[src/rtl/switchover_clock_selector_if.sv]
// Candidate clock inputs and reconstructed clock output of the switchover selector.
// Latency: none, wires only.
// Backpressure: none, these are free-running clock-like signals.
interface switchover_clock_selector_if;
  logic first_clock;
  logic second_clock;
  logic clock_out;

  // Source side: drives the candidate clocks and observes the reconstructed clock.
  modport master (
    output first_clock,
    output second_clock,
    input  clock_out
  );

  // Selector side: samples the candidates and drives the reconstructed clock.
  modport slave (
    input  first_clock,
    input  second_clock,
    output clock_out
  );
endinterface

[src/rtl/switchover_clock_selector.sv]
// Reconstructs the running candidate clock (second preferred, first as fallback) on a registered output.
// Latency: STAGES+1 reference cycles from a candidate edge to the matching clock_out edge.
// Backpressure: none; a stopped candidate is detected by timeout and the output idles low.
module switchover_clock_selector #(
  parameter int STAGES  = 2,
  parameter int TIMEOUT = 64
) (
  input  logic                          clock,
  input  logic                          reset,
  switchover_clock_selector_if.slave    bus
);

  localparam int CW = $clog2(TIMEOUT + 1);
  localparam logic [CW-1:0] CNT_MAX = CW'(TIMEOUT);

  typedef enum logic [1:0] {
    NONE   = 2'd0,
    FIRST  = 2'd1,
    SECOND = 2'd2
  } state_t;

  logic [STAGES-1:0] first_sh;
  logic [STAGES-1:0] second_sh;
  logic              first_prev;
  logic              second_prev;
  logic [CW-1:0]     first_cnt;
  logic [CW-1:0]     second_cnt;
  state_t            state_q;
  state_t            state_d;
  state_t            target;
  logic              out_q;
  logic              out_d;

  logic first_sync;
  logic second_sync;
  logic first_rise;
  logic second_rise;
  logic first_fall;
  logic second_fall;
  logic first_active;
  logic second_active;

  assign first_sync    = first_sh[STAGES-1];
  assign second_sync   = second_sh[STAGES-1];
  assign first_rise    = first_sync & ~first_prev;
  assign second_rise   = second_sync & ~second_prev;
  assign first_fall    = ~first_sync & first_prev;
  assign second_fall   = ~second_sync & second_prev;
  assign first_active  = (first_cnt < CNT_MAX);
  assign second_active = (second_cnt < CNT_MAX);
  assign bus.clock_out = out_q;

  // Synchronize both asynchronous candidates and keep one previous sample for edge detection.
  always_ff @(posedge clock) begin
    if (reset) begin
      first_sh    <= '0;
      second_sh   <= '0;
      first_prev  <= 1'b0;
      second_prev <= 1'b0;
    end else begin
      first_sh    <= {first_sh[STAGES-2:0], bus.first_clock};
      second_sh   <= {second_sh[STAGES-2:0], bus.second_clock};
      first_prev  <= first_sync;
      second_prev <= second_sync;
    end
  end

  // Activity timers: cleared by a sampled rising edge, saturating at TIMEOUT (= stopped).
  always_ff @(posedge clock) begin
    if (reset) begin
      first_cnt  <= CNT_MAX;
      second_cnt <= CNT_MAX;
    end else begin
      if (first_rise)
        first_cnt <= '0;
      else if (first_cnt < CNT_MAX)
        first_cnt <= first_cnt + 1'b1;
      if (second_rise)
        second_cnt <= '0;
      else if (second_cnt < CNT_MAX)
        second_cnt <= second_cnt + 1'b1;
    end
  end

  // Preferred source given current activity: second wins, first is the fallback.
  always_comb begin
    target = NONE;
    if (second_active)
      target = SECOND;
    else if (first_active)
      target = FIRST;
  end

  // State register.
  always_ff @(posedge clock) begin
    if (reset)
      state_q <= NONE;
    else
      state_q <= state_d;
  end

  // Switch only while the output is low and the new source has just fallen, so the
  // new source's first output phase is a complete low phase followed by a full high phase.
  // A target that returns to the current state simply never satisfies the switch test.
  always_comb begin
    state_d = state_q;
    if ((target != state_q) && !out_q) begin
      case (target)
        NONE:    state_d = NONE;
        FIRST:   if (first_fall)  state_d = FIRST;
        SECOND:  if (second_fall) state_d = SECOND;
        default: state_d = NONE;
      endcase
    end
  end

  // Follow the selected source; a source that timed out is forced low.
  always_comb begin
    out_d = 1'b0;
    case (state_d)
      FIRST:   out_d = first_sync & first_active;
      SECOND:  out_d = second_sync & second_active;
      default: out_d = 1'b0;
    endcase
  end

  // Registered output keeps clock_out glitch-free.
  always_ff @(posedge clock) begin
    if (reset)
      out_q <= 1'b0;
    else
      out_q <= out_d;
  end

endmodule

[src/flat_wrapper.sv]
// flat-port wrapper written by rule: the top's interface ports become plain ports
module switchover_clock_selector_flat 
#(
  parameter int STAGES  = 2,
  parameter int TIMEOUT = 64
)
  (clock, reset, bus_first_clock, bus_second_clock, bus_clock_out);
  switchover_clock_selector_if bus_i ();
  input  logic clock;
  input  logic reset;
  input wire logic [$bits(bus_i.first_clock)-1:0] bus_first_clock;
  input wire logic [$bits(bus_i.second_clock)-1:0] bus_second_clock;
  output wire logic [$bits(bus_i.clock_out)-1:0] bus_clock_out;
  assign bus_i.first_clock = bus_first_clock;
  assign bus_i.second_clock = bus_second_clock;
  assign bus_clock_out = bus_i.clock_out;
  switchover_clock_selector #(.STAGES(STAGES), .TIMEOUT(TIMEOUT)) u_core (.clock(clock), .reset(reset), .bus(bus_i));
endmodule
[config.mk]
export PLATFORM = asap7
export DESIGN_NAME = switchover_clock_selector_flat
export DESIGN_NICKNAME = d
export VERILOG_FILES = /design/src/rtl/switchover_clock_selector_if.sv /design/src/rtl/switchover_clock_selector.sv /design/src/flat_wrapper.sv
export SDC_FILE = /design/constraint.sdc
export NUM_CORES = 1
export LEC_CHECK = 0
export ABC_AREA = 0
export CAP_MARGIN = 0
export CELL_PAD_IN_SITES_DETAIL_PLACEMENT = 0
export CELL_PAD_IN_SITES_GLOBAL_PLACEMENT = 1
export CORE_MARGIN = 1
export CORE_UTILIZATION = 40
export CORNER = WC
export CTS_BUF_LIST = BUFx4_ASAP7_75t_R BUFx8_ASAP7_75t_R
export DETAILED_ROUTE_END_ITERATION = 7
export DONT_BUFFER_PORTS = 1
export PLACE_DENSITY_LB_ADDON = 0.25
export SYNTH_ARGS = -nofsm -noshare
export SYNTH_HDL_FRONTEND = slang
export SYNTH_SLANG_ARGS = --single-unit
[constraint.sdc]
# times in ps, capacitances in fF
create_clock -name clock -period 345 [get_ports clock]
set_input_delay 0 -clock clock [delete_from_list [all_inputs] [get_ports clock]]
set_output_delay 0 -clock clock [all_outputs]
set_load 2 [all_outputs]
==> run summary, run 1 <==
Layout Nets = 123
# rows = 20
Wire length after detailed routing = 193 um
Post-route setup slack = 10.6 ps
Worst min path class = primary input to flip-flop
# diodes = 0
P_leak = 0.191 uW
M2 wire length = 84 um
Vias in the first global route = 848
Pwr per Cell Area = 6700 nW/um^2
Root Driver = BUFx4
Max capacitance violation total = 0
Avg Cell Area, Syn = 0.139 sq um
Worst Path Arrival = 397 ps
Core box area = 30.6 sq um
Hold Slack = 3.17 ps
Vias per cell = 5.21
HPWL Detailed = 137 um
Critical path required time = 407 ps
M4 wire length = 9 um
Synth cell types = 19
Critical path launch point = u_core.second_cnt[6]$_SDFFE_PP1P_
Minimum clock period after layout = 334 ps
DR DRC count = 0
CTS tree = built
Number of routed nets with antenna violations = 0
Placer Congestion = 0.477
Seq/Total Area, Yosys = 51.3%
Num ports = 5
Min-delay src = bus_first_clock
Status = completed
Register area = 6.71 sq um
Routed length per placed instance = 1.22 um
CTS Buffer Depth = 2
Die width = 7.72 um
Maximum clock frequency = 2990 MHz
Synthesized flop and latch total = 23
Place WS = 9.83 ps
Clock transition at the registers of the reported paths = 38 ps
Final Max Slew Viols = 0
Crit path max fanout = 5
Setup Buffers After CTS = 0
PortBufs = 0
Crit path kind = flip-flop to flip-flop
Total CTS buffers = 3
Die H = 7.72 um
CP Launch Type = flip-flop
First-pass GRT wire length = 324 um
Number of hold violations in the final report = 0
Clk sinks = 23
Worst clock skew = 4.74 ps
Multi-input logic area = 5.80 sq um
Syn Inst Count = 94
Syn. warnings = 1
M3 wire length = 95 um
Drt pass-1 iters = 2
Max layer used = M5
Cell area after synthesis = 13.1 sq um
Fraction of layout cells with a size suffix above 1 = 39.8%
Nature of the critical path endpoint = flip-flop
Slew margin rel. = 82.2%
Final setup vio count = 0
FILL cells = 146
DR vias = 823
Die area = 59.6 sq um
GRT overflow = 0
Reg2reg start = u_core.second_cnt[6]$_SDFFE_PP1P_
Mapped Nets = 98
Total track usage = 4.25%
VDD IR max = 3.48 mV
Starting Density = 42.7%
Period utilization = 96.9%
Starting DRT DRC Count = 22
Clk Latency, worst-skew pair = 76 ps
Unrepaired setup endpoints after global routing = no
Tightest Pin Transition = 57.0 ps
Layout area overhead = 23.1%
H-tree levels = 1
Largest net degree at the start of global routing = 13
==> cell type report <==
| type | instances | share of cell area [%] |
|---|---|---|
| multi-input combinational | 61 | 36.1 |
| tap | 40 | 7.25 |
| inverter | 9 | 2.99 |
| clock buffer | 4 | 2.54 |
| sequential | 23 | 41.7 |
| timing repair buffer | 21 | 9.51 |
==> layout by cell type (no fill, tap or decap), types with 2 or more instances in the layout <==
cell type | Yosys | final
AO32x1 | 2 | 2
INVx2 | 4 | 4
XNOR2x2 | 2 | 2
OR2x2 | 4 | 4
NOR2x1 | 8 | 8
NAND2x1 | 10 | 10
OAI21x1 | 2 | 2
OA21x2 | 4 | 4
INVx1 | 4 | 4
AND3x1 | 12 | 12
BUFx2 | 0 | 21
OR3x1 | 4 | 4
OR5x1 | 2 | 2
AO21x1 | 3 | 3
DFFHQNx1 | 23 | 23
AND2x2 | 6 | 6
BUFx4 | 0 | 4
==> cells in the mapped netlist <==
master	n	area, sq um
OR5x1	2	0.233
INVx3	1	0.0729
AO32x1	2	0.233
AO21x1	3	0.262
BUFx3	1	0.0875
AND2x2	6	0.525
OR2x2	4	0.350
OAI21x1	2	0.233
NOR2x1	8	0.700
AO221x1	1	0.146
OA211x2	1	0.117
INVx2	4	0.233
XNOR2x2	2	0.321
OA21x2	4	0.408
NAND2x1	10	0.875
AND3x1	12	1.05
OR3x1	4	0.350
DFFHQNx1	23	6.71
INVx1	4	0.175
==> flip-flops by register name (all words and copies together), names as in the netlist <==
name and flops:
u_core.state_q 2, u_core.second_cnt 7, u_core.first_sh 2, u_core.bus.clock_out 1
u_core.second_prev 1, u_core.second_sh 2, u_core.first_cnt 7, u_core.first_prev 1
==> layer usage <==
layer | global-route usage (%) | vias to the layer above
M7 | 0 | -
M4 | 1.82 | 6
M2 | 8.92 | 444
M3 | 8.73 | 12
M1 | - | 361
M5 | 1.29 | 0
M6 | 0 | 0
==> logic make-up after synthesis <==
group / count (synthesis) / share of synthesized area, %
AND/OR/NAND/NOR: 46 / 31.2
AO/OA/AOI/OAI: 13 / 10.7
buffers and inverters: 10 / 4.35
flip-flops: 23 / 51.3
XOR/XNOR: 2 / 2.45
==> through the flow <==
step / instances / instance area, sq um / power [uW] / util [%] / TNS, ps
floorplan: 94 / 13.1 / 72.7 / - / -7.09
global placement: 142 / 14.8 / 73.6 / 48.4 / 0
detailed placement: 142 / 14.8 / 73.7 / 48.4 / 0
CTS: 157 / 16.0 / 108 / 52.3 / 0
global route: 158 / 16.1 / 111 / 52.6 / 0
finish: 158 / 16.1 / 108 / 52.6 / 0
==> power by group <==
part           internal [uW]  switching [uW]  total, uW  leakage (uW)
clock                   16.3            18.2       34.6       0.00660
combinational           4.79            4.08       8.99         0.123
sequential              63.4           0.850       64.3        0.0608
==> critical path, cell delays in order, from the launching register on <==
cell	delay, ps
DFFHQNx1	95
INVx3	21
OR5x1	83
OR3x1	56
AO32x1	53
INVx2	12
==> final timing paths <==
check        slack, ps                                end  cells after the start
min                  3      u_core.first_sh[0]$_SDFF_PP0_                      4
max reg2reg         11  u_core.second_cnt[6]$_SDFFE_PP1P_                      5
min reg2reg         69      u_core.first_sh[1]$_SDFF_PP0_                      1
max                 11  u_core.second_cnt[6]$_SDFFE_PP1P_                      5
==> timing repair <==
action	CTS	global route
setup endpoints to repair	0	0
endpoints found under the hold margin	23	1
gates resized for setup	0	0
hold buffers	11	1
Power figures use the tool's default switching activity.
==> run 2, diff against run 1 <==
--- a/config.mk
+++ b/config.mk
@@ -9,13 +9,14 @@
 export CAP_MARGIN = 0
 export CELL_PAD_IN_SITES_DETAIL_PLACEMENT = 0
 export CELL_PAD_IN_SITES_GLOBAL_PLACEMENT = 1
+export CORE_ASPECT_RATIO = 0.5
 export CORE_MARGIN = 1
 export CORE_UTILIZATION = 40
 export CORNER = WC
 export CTS_BUF_LIST = BUFx4_ASAP7_75t_R BUFx8_ASAP7_75t_R
 export DETAILED_ROUTE_END_ITERATION = 7
 export DONT_BUFFER_PORTS = 1
-export PLACE_DENSITY_LB_ADDON = 0.25
+export PLACE_DENSITY = 0.69
 export SYNTH_ARGS = -nofsm -noshare
 export SYNTH_HDL_FRONTEND = slang
 export SYNTH_SLANG_ARGS = --single-unit
==> run 2 against run 1 <==
Compared with the run above: final area shrank 2.9%; die area grew 2.3%; non-clock buffer count shrank 1; clock-buffer cell count shrank 1; clock power shrank 9.0%; global-route usage is essentially flat; largest cell class unchanged; hold slack gained 5.1 ps; critical endpoint unchanged.
==> run summary, run 2 (synthesis results as in run 1) <==
Status = completed
Layout area overhead = 19.5%
FILL cells = 167
Clk pwr share = 30.1%
PortBufs = 0
Die width = 10.1 um
Tightest Pin Transition = 58.9 ps
Sequential share of power = 61.5%
GRT overflow = 0
Num ports = 5
Vias per cell = 5.75
Hold Slack = 8.31 ps
Hold Path Sink = u_core.second_sh[1]$_SDFF_PP0_
Max capacitance violation total = 0
Number of gates resized after CTS = 0
Unrepaired setup endpoints after global routing = no
Most frequent cells in the layout = 23 x DFFHQNx1, 20 x BUFx2, 12 x AND3x1, 10 x NAND2x1, 8 x NOR2x1
Switch Pwr = 23.4 uW
Comb pwr share = 8.4%
Final Max Slew Viols = 0
Place WS = 17.8 ps
Worst hold path cell count = 5
Max stage delay on crit path = 94 ps
Crit path max fanout = 6
Number of routed nets with antenna violations = 0
First-pass GRT wire length = 323 um
Minimum clock period after layout = 326 ps
Slowest-stage cell, CP = DFFHQNx1
Post-CTS Hold Fix Bufs = 13
Routed length per placed instance = 1.26 um
Cells on worst reg2reg path = 5
Placer Congestion = 0.514
HPWL Detailed = 135 um
Total CTS buffers = 3
Total track usage = 4.23%
Pwr Total = 105 uW
Worst Path Arrival = 387 ps
Worst reg2reg path endpoint = u_core.second_cnt[6]$_SDFFE_PP1P_
Largest net degree at the start of global routing = 14
Crit path kind = flip-flop to flip-flop
CTS Buffer Depth = 2
Slew margin rel. = 81.6%
CP Launch Type = flip-flop
# diodes = 0
CP bufs+invs = 2
Reg2reg start = u_core.second_cnt[6]$_SDFFE_PP1P_
DR vias = 834
Setup Buffers After CTS = 0
Critical-path cell list = INVx3 > OR5x1 > OR3x1 > AO32x1 > INVx2
Min-delay src = reset
Maximum clock frequency = 3070 MHz
Fin area = 15.6 sq um
Worst min path class = primary input to flip-flop
Clock transition at the registers of the reported paths = 36 ps
Clk sinks = 23
Critical path required time = 406 ps
Placed cell areas = 14.3 sq um
Worst clock skew = 5.06 ps
VDD IR max = 1.96 mV
P_leak = 0.188 uW
CTS tree = built
Starting DRT DRC Count = 19
Number of hold violations in the final report = 0
Fraction of layout cells with a size suffix above 1 = 39.3%
Drt pass-1 iters = 2
Layout Nets = 122
Wire length after detailed routing = 182 um
Core box area = 30.4 sq um
R2R Setup Slk = 19 ps
Sw Ratio = 22.4%
Period utilization = 94.5%
Pwr per Cell Area = 6700 nW/um^2
DR DRC count = 0
Root Driver = BUFx4
Most common cell after layout, fill and taps aside = DFFHQNx1
Starting Density = 43.0%
Final setup vio count = 0
Pint = 81.1 uW
Dpl cells = 128
Biggest regs = u_core.first_cnt x7, u_core.second_cnt x7
Clk Latency, worst-skew pair = 76 ps
Post-route insts no fill = 145
H-tree levels = 1
Cell family with most CP delay = simple AND/OR/NAND/NOR gates
Die area = 60.9 sq um
Post-route setup slack = 19.0 ps
Vias in the first global route = 837
Die H = 6.04 um
Nature of the critical path endpoint = flip-flop
# rows = 14
[run 2: changes by cell type in the layout (fill, tap and decap cells not counted), sizes merged]
cell,previous run,this run
BUF,25,23
INV,9,10
[run 2: worst max-delay path by stage]
stage / start / endpoint / slack (ps) / depth (start not counted)
after floorplan: u_core.second_cnt[6]$_SDFFE_PP1P_ / u_core.second_cnt[6]$_SDFFE_PP1P_ / -7 / 5
after global placement: u_core.second_cnt[6]$_SDFFE_PP1P_ / u_core.second_cnt[6]$_SDFFE_PP1P_ / 20 / 5
after detailed placement: u_core.second_cnt[6]$_SDFFE_PP1P_ / u_core.second_cnt[6]$_SDFFE_PP1P_ / 18 / 5
after CTS: u_core.second_cnt[6]$_SDFFE_PP1P_ / u_core.second_cnt[6]$_SDFFE_PP1P_ / 19 / 5
after global routing: u_core.second_cnt[6]$_SDFFE_PP1P_ / u_core.second_cnt[6]$_SDFFE_PP1P_ / 8 / 5
final: u_core.second_cnt[6]$_SDFFE_PP1P_ / u_core.second_cnt[6]$_SDFFE_PP1P_ / 19 / 5
[run 2: final cells by class]
| type | instances | area, sq um | area share, % |
|---|---|---|---|
| Clock inverter | 1 | 0.0583 | 0.373 |
| Sequential cell | 23 | 6.71 | 42.9 |
| Clock buffer | 3 | 0.306 | 1.96 |
| Multi-Input combinational cell | 61 | 5.80 | 37.1 |
| Inverter | 9 | 0.481 | 3.08 |
| Tap cell | 28 | 0.816 | 5.22 |
| Timing Repair Buffer | 20 | 1.46 | 9.33 |
[run 2: power groups by stage]
stage / logic (uW) / clock network (uW) / registers, uW
2_1_floorplan: 5.32 / 0 / 67.3
3_3_place_gp: 6.45 / 0 / 66.9
3_5_place_dp: 6.52 / 0 / 66.9
4_1_cts: 8.78 / 32.2 / 64.4
5_1_grt: 9.25 / 34.1 / 64.4
6_report: 8.75 / 31.5 / 64.4
[run 2: worst min-delay path, cell delays in order]
cell    delay (ps)
BUFx2           19
BUFx2           22
BUFx2           27
NOR2x1          13
BUFx2           27
[run 2: per-layer routing]
metal  share of wire (%)  track usage, %  vias to the layer above  wire [um]
M1                     -               -                      359          -
M2                    42            7.84                      446         76
M3                    48            8.92                       23         88
M4                   5.5            2.63                        6         10
M5                   3.3            1.20                        0          6
M6                     0               0                        0          0
M7                     0               0                        -          0
[run 2: metrics by stage]
stage               utilization, %  TNS, ps
finish                        51.4        0
CTS                           51.4        0
floorplan                        -    -7.09
detailed placement            47.1        0
global placement              47.1        0
global route                  51.4        0
==> run 3, diff against run 2 <==
--- a/config.mk
+++ b/config.mk
@@ -5,18 +5,19 @@
 export SDC_FILE = /design/constraint.sdc
 export NUM_CORES = 1
 export LEC_CHECK = 0
-export ABC_AREA = 0
+export ABC_AREA = 1
 export CAP_MARGIN = 0
 export CELL_PAD_IN_SITES_DETAIL_PLACEMENT = 0
 export CELL_PAD_IN_SITES_GLOBAL_PLACEMENT = 1
 export CORE_ASPECT_RATIO = 0.5
 export CORE_MARGIN = 1
-export CORE_UTILIZATION = 40
+export CORE_UTILIZATION = 25
 export CORNER = WC
 export CTS_BUF_LIST = BUFx4_ASAP7_75t_R BUFx8_ASAP7_75t_R
 export DETAILED_ROUTE_END_ITERATION = 7
 export DONT_BUFFER_PORTS = 1
-export PLACE_DENSITY = 0.69
+export PLACE_DENSITY = 0.49
 export SYNTH_ARGS = -nofsm -noshare
 export SYNTH_HDL_FRONTEND = slang
 export SYNTH_SLANG_ARGS = --single-unit
+export TNS_END_PERCENT = 50
==> run 3 against run 2 <==
Compared with the run above: sequential share of layout area shrank 9.5 points; cell count is 40% higher; clock skew down 1.1 ps; clock power up 3%; sequential power grew 2%; sequential cell count did not move; synthesized cell count up 45%; final area is 28% higher; hold slack got worse by 5.7 ps; via count up 26%; total power grew 13%; first-iteration DRC count grew 53%; critical path type unchanged.
==> run summary, run 3 <==
Status = completed
Seq/Total Area, Yosys = 39.6%
CP Launch Type = flip-flop
GRT overflow = 0
Max stage delay on crit path = 85 ps
Drt pass-1 iters = 2
Total CTS buffers = 3
Cell family with most CP delay = simple AND/OR/NAND/NOR gates
Vias in the first global route = 1,036
M2 wire length = 120 um
Most common cell after layout, fill and taps aside = DFFHQNx1
Mapped Nets = 140
Avg Cell Area, Syn = 0.124 sq um
Synth area leaders = DFFHQNx1 40%, NAND2x1 8.3%, NOR2x1 7.8%, OAI21x1 7.6%, AND3x1 6.7%
Hold Slack = 2.66 ps
Clk Latency, worst-skew pair = 76 ps
Starting DRT DRC Count = 29
Min-delay src = bus_second_clock
Synthesized flop and latch total = 23
Synth cell types = 20
# diodes = 0
Maximum clock frequency = 2950 MHz
Async SR Flop Fraction = 0%
Die area = 107 sq um
Die H = 7.82 um
Unrepaired setup endpoints after global routing = yes
FILL cells = 331
Max capacitance violation total = 0
CTS tree = built
Worst Path Arrival = 398 ps
Syn Inst Count = 136
Number of routed nets with antenna violations = 0
Dpl cells = 186
Placer Congestion = 0.511
Root Driver = BUFx4
Post-route insts no fill = 203
HPWL Detailed = 198 um
Crit path kind = flip-flop to flip-flop
First-pass GRT wire length = 429 um
Total track usage = 3.31%
DR vias = 1,047
P_leak = 0.241 uW
Critical path required time = 403 ps
Final setup vio count = 0
Most frequent cells in the layout = 23 x DFFHQNx1, 22 x BUFx2, 19 x INVx1, 16 x NAND2x1, 14 x NOR2x1
Number of gates resized after CTS = 0
Worst hold path cell count = 4
Hold Path Sink = u_core.second_sh[0]$_SDFF_PP0_
Minimum clock period after layout = 340 ps
Multi-input logic area = 8.57 sq um
Reg2reg start = u_core.second_cnt[6]$_SDFFE_PP1P_
Die width = 13.6 um
Cells on worst reg2reg path = 7
Register area = 6.71 sq um
Most common cell in the synthesized netlist = DFFHQNx1
Cell area after synthesis = 16.9 sq um
Syn. warnings = 1
M3 wire length = 120 um
Final Max Slew Viols = 0
Slowest-stage cell, CP = DFFHQNx1
Worst reg2reg path endpoint = u_core.bus.clock_out$_SDFF_PP0_
Worst clock skew = 3.95 ps
CP bufs+invs = 1
Clock transition at the registers of the reported paths = 40 ps
Vias per cell = 5.16
CTS Buffer Depth = 2
Period utilization = 98.4%
Critical-path cell list = BUFx6f > XOR2x1 > OAI21x1 > NAND3x1 > AND2x2 > NOR2x1 > NOR2x2
Worst min path class = primary input to flip-flop
Top post-synthesis cells by count = 23 x DFFHQNx1, 19 x INVx1, 16 x NAND2x1
Top-area cell type share of the netlist area = 39.6%
Crit path max fanout = 6
M4 wire length = 10 um
VDD IR max = 2.12 mV
Wire length after detailed routing = 257 um
Slew margin rel. = 75.6%
Largest area contributor in the netlist = DFFHQNx1
Fraction of layout cells with a size suffix above 1 = 26.1%
PortBufs = 0
Main flop type after synthesis = DFFHQNx1
Num ports = 5
H-tree levels = 1
Core box area = 65.8 sq um
Pwr per Cell Area = 5890 nW/um^2
Routed length per placed instance = 1.27 um
Starting Density = 25.7%
Fin area = 20.0 sq um
DR DRC count = 0
Layout Nets = 166
Clk sinks = 23
Number of hold violations in the final report = 0
R2R Setup Slk = 5 ps
Biggest regs = u_core.first_cnt x7, u_core.second_cnt x7
Nature of the critical path endpoint = flip-flop
Placed cell areas = 18.7 sq um
Layout area overhead = 18.4%
Largest net degree at the start of global routing = 14
Tightest Pin Transition = 78.0 ps
# rows = 21
-- run 3: changes by cell type in the layout (fill, tap and decap cells not counted), sizes merged, moves of 3 or more --
| cell | change |
|---|---|
| AO21 | +4 |
| NAND3 | +3 |
| NAND2 | +6 |
| AOI21 | +9 |
| OR2 | -4 |
| NOR2 | +9 |
| OAI21 | +9 |
| INV | +15 |
| BUF | +5 |
| OA21 | -4 |
-- run 3: final cells by class --
type                            instances  area share, %
Clock buffer                            3           1.53
Tap cell                               42           6.11
Inverter                               24           5.96
Clock inverter                          1          0.291
Sequential cell                        23           33.5
Multi-Input combinational cell         85           42.8
Timing Repair Buffer                   25           9.89
-- run 3: how the worst max path moves through the flow --
stage,startpoint,endpoint,slack (ps),cells after the start
floorplan,u_core.second_cnt[6]$_SDFFE_PP1P_,u_core.second_cnt[5]$_SDFFE_PP0N_,0.05,8
global placement,u_core.second_cnt[6]$_SDFFE_PP1P_,u_core.bus.clock_out$_SDFF_PP0_,5,8
detailed placement,u_core.second_cnt[6]$_SDFFE_PP1P_,u_core.bus.clock_out$_SDFF_PP0_,2,8
CTS,u_core.second_cnt[6]$_SDFFE_PP1P_,u_core.bus.clock_out$_SDFF_PP0_,2,8
global route,u_core.second_cnt[6]$_SDFFE_PP1P_,u_core.bus.clock_out$_SDFF_PP0_,-8,8
finish,u_core.second_cnt[6]$_SDFFE_PP1P_,u_core.bus.clock_out$_SDFF_PP0_,5,7
-- run 3: power by group --
part / switching [uW] / leakage [uW] / internal [uW] / total, uW
sequential: 1.63 / 0.0611 / 64.0 / 65.7
clock: 19.3 / 0.00566 / 13.0 / 32.3
combinational: 11.7 / 0.175 / 8.14 / 20.0
-- run 3: logic make-up (layout without fill, tap and decap cells) --
family | count (synthesis) | count (layout) | synth area share, %
AND/OR/NAND/NOR | 57 | 57 | 31.9
flip-flops | 23 | 23 | 39.6
AO/OA/AOI/OAI | 27 | 27 | 17.4
XOR/XNOR | 1 | 1 | 1.03
buffers and inverters | 28 | 53 | 10.1
-- run 3: repair_timing --
item                       4_1_cts  5_1_grt
setup endpoints to repair        1        3
pin swaps                        0        4
gates cloned                     0        0
hold buffers                    11        0
hold endpoints to repair        23        0
setup buffers                    2        0
-- run 3: through the flow --
| stage | power [uW] | setup slack, ps | TNS, ps | utilization [%] |
|---|---|---|---|---|
| floorplan | 84.6 | 0.0525 | 0 | - |
| global placement | 86.1 | 4.90 | 0 | 28.5 |
| detailed placement | 86.1 | 2.45 | 0 | 28.5 |
| CTS | 120 | 2.10 | 0 | 30.5 |
| global route | 123 | -8.18 | -10.7 | 30.5 |
| finish | 118 | 5.47 | 0 | 30.5 |
-- run 3: worst register-to-register path, delay by kind of cell (launching register included) --
| kind | cells | stage delay, ps |
|---|---|---|
| compound gates | 1 | 35 |
| xor+xnor | 1 | 48 |
| buf+inv | 1 | 37 |
| flops | 1 | 85 |
| simple gates | 4 | 116 |
-- run 3: layer usage --
metal / part of all wire (%) / GRT usage [%] / vias up
M4: 3.9 / 1.59 / 6
M7: 0 / 0 / -
M3: 47 / 6.44 / 17
M1: - / - / 474
M6: 0 / 0 / 0
M5: 1.9 / 0.668 / 0
M2: 47 / 7.44 / 550
